<file path="src/rtl/mips32_pkg.sv">
// Shared types and constants for the mips32 core and its memory-side blocks.
package mips32_pkg;

  localparam logic [31:0] NOP_INSTR       = 32'h0000_0000;
  localparam int          IMEM_ADDR_WIDTH = 6;

  typedef enum logic {
    LOAD = 1'b0,
    RUN  = 1'b1
  } load_state_t;

endpackage

</file>
<file path="src/rtl/imem_store.sv">
// Word-addressed register array: one synchronous write port, one async read port, no reset.
// Read is 0 cycles; writes are visible from the cycle after the write edge.
module imem_store #(
  parameter int ADDR_WIDTH = 6,
  parameter int DATA_WIDTH = 32
) (
  input  logic                  clock_i,
  input  logic                  we_i,
  input  logic [ADDR_WIDTH-1:0] waddr_i,
  input  logic [DATA_WIDTH-1:0] wdata_i,
  input  logic [ADDR_WIDTH-1:0] raddr_i,
  output logic [DATA_WIDTH-1:0] rdata_o
);

  localparam int DEPTH = 2 ** ADDR_WIDTH;

  logic [DATA_WIDTH-1:0] mem_q [DEPTH];

  always_ff @(posedge clock_i) begin
    if (we_i) begin
      mem_q[waddr_i] <= wdata_i;
    end
  end

  assign rdata_o = mem_q[raddr_i];

endmodule

</file>
<file path="src/rtl/imem_loader.sv">
// Instruction store filled over a valid/ready stream, then served to the core with run=1.
// Fetch is combinational; ld_ready drops in RUN and during reload, leaving beats pending.
module imem_loader
  import mips32_pkg::*;
#(
  parameter int ADDR_WIDTH = IMEM_ADDR_WIDTH,
  parameter int DATA_WIDTH = 32
) (
  input  logic                  clock,
  input  logic                  reset_n,
  input  logic                  reload,
  input  logic                  ld_valid,
  output logic                  ld_ready,
  input  logic [DATA_WIDTH-1:0] ld_data,
  input  logic                  ld_last,
  input  logic [31:0]           raddr,
  output logic [DATA_WIDTH-1:0] instr,
  output logic                  run,
  output logic [ADDR_WIDTH:0]   word_count,
  output logic                  overflow
);

  load_state_t           state_q, state_d;
  logic [ADDR_WIDTH-1:0] wptr_q, wptr_d;
  logic [ADDR_WIDTH:0]   count_q, count_d;
  logic                  ovf_q, ovf_d;
  logic                  accept;
  logic                  fetch_ok;
  logic [DATA_WIDTH-1:0] rd_data;

  assign ld_ready = reset_n & (state_q == LOAD) & ~reload;
  assign accept   = ld_valid & ld_ready;

  always_comb begin
    state_d = state_q;
    wptr_d  = wptr_q;
    count_d = count_q;
    ovf_d   = ovf_q;
    if (reload) begin
      state_d = LOAD;
      wptr_d  = '0;
      count_d = '0;
      ovf_d   = 1'b0;
    end else if (accept) begin
      wptr_d  = wptr_q + 1'b1;
      count_d = count_q + 1'b1;
      if (ld_last) begin
        state_d = RUN;
      end else if (&wptr_q) begin
        // Store is full and the program is not finished: truncate and run anyway.
        state_d = RUN;
        ovf_d   = 1'b1;
      end
    end
  end

  always_ff @(posedge clock) begin
    if (!reset_n) begin
      state_q <= LOAD;
      wptr_q  <= '0;
      count_q <= '0;
      ovf_q   <= 1'b0;
    end else begin
      state_q <= state_d;
      wptr_q  <= wptr_d;
      count_q <= count_d;
      ovf_q   <= ovf_d;
    end
  end

  imem_store #(
    .ADDR_WIDTH(ADDR_WIDTH),
    .DATA_WIDTH(DATA_WIDTH)
  ) u_store (
    .clock_i (clock),
    .we_i    (accept),
    .waddr_i (wptr_q),
    .wdata_i (ld_data),
    .raddr_i (raddr[ADDR_WIDTH-1:0]),
    .rdata_o (rd_data)
  );

  // Anything outside the loaded program reads as a nop so stale store contents never leak.
  assign fetch_ok = reset_n & (state_q == RUN) & (raddr[31:ADDR_WIDTH] == '0)
                  & ({1'b0, raddr[ADDR_WIDTH-1:0]} < count_q);

  assign instr      = fetch_ok ? rd_data : DATA_WIDTH'(NOP_INSTR);
  assign run        = reset_n & (state_q == RUN);
  assign word_count = count_q;
  assign overflow   = ovf_q;

endmodule

</file>
<file path="config.mk">
export PLATFORM = asap7
export DESIGN_NAME = imem_loader
export DESIGN_NICKNAME = d
export VERILOG_FILES = /design/src/rtl/mips32_pkg.sv /design/src/rtl/imem_store.sv /design/src/rtl/imem_loader.sv
export SDC_FILE = /design/constraint.sdc
export NUM_CORES = 2
export LEC_CHECK = 0
export CAP_MARGIN = 25
export CELL_PAD_IN_SITES_DETAIL_PLACEMENT = 0
export CELL_PAD_IN_SITES_GLOBAL_PLACEMENT = 1
export CORE_MARGIN = 1.2
export CORE_UTILIZATION = 47
export CORNER = WC
export CTS_BUF_LIST = BUFx4_ASAP7_75t_R BUFx8_ASAP7_75t_R
export DETAILED_ROUTE_END_ITERATION = 10
export DONT_BUFFER_PORTS = 1
export PLACE_DENSITY_LB_ADDON = 0.12
export SYNTH_ARGS = -nofsm -noshare
export SYNTH_HDL_FRONTEND = slang
export SYNTH_HIERARCHICAL = 1
export SYNTH_MINIMUM_KEEP_SIZE = 0
export SYNTH_SLANG_ARGS = --single-unit
</file>
<file path="constraint.sdc">
# times in ps, capacitances in fF
create_clock -name clock -period 580 [get_ports clock]
set_input_delay 116 -clock clock [delete_from_list [all_inputs] [get_ports clock]]
set_output_delay 116 -clock clock [all_outputs]
set_load 0.5 [all_outputs]
</file>
* Word-level counts from Yosys, hierarchy flattened
Memory sizes are Yosys's and may differ from the RTL's.
Cells that the tools add are included.
** Word-level totals
- Register bits after elaboration :: 15
- Memory bits (writable) :: 2048
- Input bits :: 69
- Output and inout bits :: 42
- Word-level logic and storage cells :: 29
- Memories :: 1
** Memory list
- u_store.mem_q :: depth 64, width 32, rd ports 1, clocked after memory_dff 0, wr ports 1, RTL line imem_store.sv:17 : logic [DATA_WIDTH-1:0] mem_q [DEPTH];
** Operators by class
- Add/sub/neg operators :: 2
- $lt $le $gt $ge :: 1
- Multiplexer cells :: 5
- Bitwise operators :: 10
- Reductions and logical operators :: 6
** Operator list (number)
- 32-bit 2-to-1 mux :: 1
- 26-bit logical NOT :: 1
- 8-bit AND reduction :: 1
- 7-bit by 1-bit adder with 7-bit output, second input constant :: 1
- 6-bit by 7-bit < comparator with 1-bit output :: 1
- 6-bit by 1-bit adder with 6-bit output, second input constant :: 1
- 1-bit bitwise AND :: 6
- 6-bit AND reduction :: 1
- 1-bit 2-to-1 mux :: 4
- 1-bit NOT :: 4
- 2-bit AND reduction :: 1
- 2-bit nonzero test :: 1
- 2-bit OR reduction :: 1

* Longest topological paths before layout
- Word-level depth :: 6
- Gate-level depth with buffers :: 11
- Mapped depth without buffers :: 7

* By module
The synthesis kept the hierarchy.
** By module, submodules not included
- imem_store :: instances 1, cells each 10693, area each 1355.925 um^2, seq. area each 597.197 um^2
- imem_loader :: instances 1, cells each 144, area each 17.715 um^2, seq. area each 4.374 um^2

* Least setup slack after synthesis
OpenSTA, ideal clock, no wires.
- Kind :: in2out
- Start point :: input raddr[0]
- End point :: output instr[14]
- Arrival time :: 519.5 ps
- Required time :: 464.0 ps
- Setup slack :: -55.5 ps
- Stages :: 10
- Buffers on the path :: 5
- Path through :: BUFx12f BUFx12f BUFx4f BUFx3 OA211x2 OR4x1 AO222x2 OA211x2 BUFx2 AND4x2
** On the way
- Elaborated cells between the ends (all ways) :: 4
- Classes of those cells :: order compare (1); mux (1); bitwise (1); memory (1)
** RTL lines
- from (decl) :: RTL line imem_loader.sv:16 : input logic [31:0] raddr,
- memory 64 x 32 bit
- named net rd_data[14] :: RTL line imem_loader.sv:29 : logic [DATA_WIDTH-1:0] rd_data;
- 32-bit 2-to-1 mux :: RTL line imem_loader.sv:87 : assign instr = fetch_ok ? rd_data : DATA_WIDTH'(NOP_INSTR);
- to (decl) :: RTL line imem_loader.sv:17 : output logic [DATA_WIDTH-1:0] instr,
The timed path passes the listed nets, and every way through them passes these cells.

* Final worst setup path
- Start point :: input raddr[0]
- End point :: output instr[6]
Same word-level chain as after synthesis.

==> qor.txt <==
M4 wire length: 5300 um
async set-reset flop share out of synthesis: 0
syn avg cell area: 0.127 um2
required time worst endpoint: 464 ps
Inserted Clock Buffers: 271
final hold vios: 0
most frequent cells after synthesis: 2217 x AO21x1, 2068 x NOR2x1, 2063 x DFFHQNx1
Rows: 199
Fill cells: 14744
io pins: 111
Core Region: 0.00290 mm2
CP max-delay cell: OR4x1
Crit. End Element: primary output
initial core utilization: 0.473
die extent in x: 56.5 um
share of cells above drive strength 1: 0.246
multi-input logic area: 661 um2
fin crit share: 1.48
gp weighted congestion: 0.602
WP data arrival: 745 ps
r2r setup slk: 9 ps
Slew Limit Fails: 18
DP Worst Slack: -646 ps
syn_nets: 10906
setup ws final: -281 ps
Top FF cell, synth: DFFHQNx1
outcome: complete, but fails checks
CTS clk-pin slew, worst paths: 21 ps
HP Class: input pin to flop
Post-Place Cells: 11048
Synth Instances: 10837
top cells by area, synth: DFFHQNx1 44%, AO21x1 14%, NOR2x1 13%
crit-path cells: BUFx24 > BUFx24 > BUFx24 > BUFx24 > CKINVDCx16 > BUFx12f > BUFx6f > NAND2x1 > AO33x2 > OR4x1 > AO32x1 > AO21x1 > AND4x2
latest clock arrival within the worst-skew pair: 186 ps
DR WL/cell: 3.70 um
DRT M2 WL: 17000 um
post-synthesis sequential area ratio: 0.438
1st-iter DRT viols: 2513
Least-Margin Pin Slew: 376 ps
total track usage: 0.154
post-route ant nets: 0
FF/Latch Area: 602 um2
critical path peak fanout: 41
clk_skew: 12.8 ps
failing checks: slew limit, setup timing
P&R area growth vs syn: 8.42%
TritonRoute pass-1 iters: 5
hpwl dp: 25800 um
clk sink count: 2063
H-tree levels: 5
nets@finish: 10964
PwrDens: 4660 mW/mm2
RSZ-0062 raised after global routing: true
fin crit period: 861 ps
Unique masters post-synth: 40
WL final: 43200 um
Worst IR Drop VDD: 2.83 mV
crit path launch type: input pin
top-area cell type share of the netlist area: 0.438
Yosys reg bits: 2063
first-pass GRT wire length: 58900 um
GR Overflow Total: 0
Crit Path Category: input pin to primary output
DIE HEIGHT: 56.5 um
Non-Filler Instances: 11677
clock root cell: BUFx8
DIE AREA: 0.00319 mm2
M3 routed WL: 19900 um
Leak: 19600 nW
# setup viols final: 32
fmax: 1160 MHz
synthesized cell area: 0.00137 mm2
MaxCap Viol Count: 0
vias in the first global route: 84755
CTS tree: done
largest net degree at the start of global routing: 115
Yosys warnings: 33
DRC Markers: 0
Vias per Instance: 8.66
most frequent CP cell: BUFx24
relative slew slack: -0.174
largest area contributor in the netlist: DFFHQNx1
most common cell in the synthesized netlist: AO21x1
vias: 101168
largest stage delay on the critical path: 68 ps
# diodes: 0
Clock Path Buffers: 4
Port Buffers: 0
placed cells by master (no fill, tap or decap), drive strengths merged, types with 2 or more instances in the layout:
cell type and n:
OA33 21, AOI211 111, OA221 2, OR2 157, XNOR2 7, AO21 2217, OR5 27, AND2 200
NOR3 2, OR4 180, AO32 6, OA22 2, OA211 828, OA21 84, BUF 1296, NAND2 830
AND3 41, XOR2 2, AO222 2, AO33 47, OA222 5, AO221 17, DFFHQN 2063, OR3 33
INV 725, NOR2 2068, AND4 48, AOI21 15, OAI21 38
per-layer routing:
layer,share of wire,track usage,vias up
M1,-,-,36256
M2,0.39,0.379,57118
M3,0.46,0.303,7064
M4,0.12,0.0480,720
M5,0.023,0.0242,8
M6,0.00016,0,2
M7,0.00090,0.00120,-
stage by stage:
step	hold slack, ps	utilization	power, mW	TNS (ps)	area [um2]
2_1_floorplan	82.1	-	3.88	-1583	1380
3_3_place_gp	85.9	0.478	3.92	-20231	1390
3_5_place_dp	86.4	0.478	3.92	-20461	1390
4_1_cts	0.295	0.513	6.93	-7956	1490
5_1_grt	2.26	0.513	7.08	-8829	1490
6_report	18.3	0.513	6.94	-8502	1490
repair_timing:
action	CTS	global route
cloned	45	4
hold endpoints to repair	1890	0
hold buffers	86	0
setup endpoints to repair	32	44
setup buffers	35	3
pin swaps	37	14
logic make-up after synthesis:
group                     after synthesis  share of synthesized area
buffers and inverters                1781                     0.0814
DFF                                  2063                      0.438
AOI/OAI and AO/OA                    3398                      0.248
xor gates and xnor gates                9                    0.00105
and+or+nand+nor                      3586                      0.232
registers in the layout, summed over array words and instances, names as in the netlist:
register       cells
u_store/mem_q   2048
word_count         7
overflow           1
wptr_q             6
state_q            1
power breakdown:
group	leakage, nW	switching (mW)	internal [mW]
Combinational	11500	0.313	0.241
Clock	1300	1.22	1.78
Sequential	6880	0.0175	3.35
Total	19600	1.55	5.37
area by class of cell:
class                   count  area share
clock buffers             434      0.0464
inverters                 703      0.0211
multi-input cells        6993       0.444
repair buffers            862      0.0720
clock inverters            22     0.00105
flip-flops and latches   2063       0.404
repair inverters            1   0.0000979
well taps                 599      0.0117
path summary, 6_finish.rpt:
kind                                   from                     to  depth (start not counted)
worst max-delay path               raddr[0]               instr[6]                         13
worst min-delay path            ld_data[21]  u_store/mem_q[17][21]                          2
worst max register to register    wptr_q[4]  u_store/mem_q[26][26]                          7
worst min register to register    wptr_q[2]              wptr_q[3]                          2
worst max-delay path: cells and delay by family:
kind | cells | cell delay [ps]
and+or+nand+nor | 3 | 116
AOI/OAI and AO/OA | 3 | 179
buffers and inverters | 7 | 270
Power figures use the tool's default switching activity.
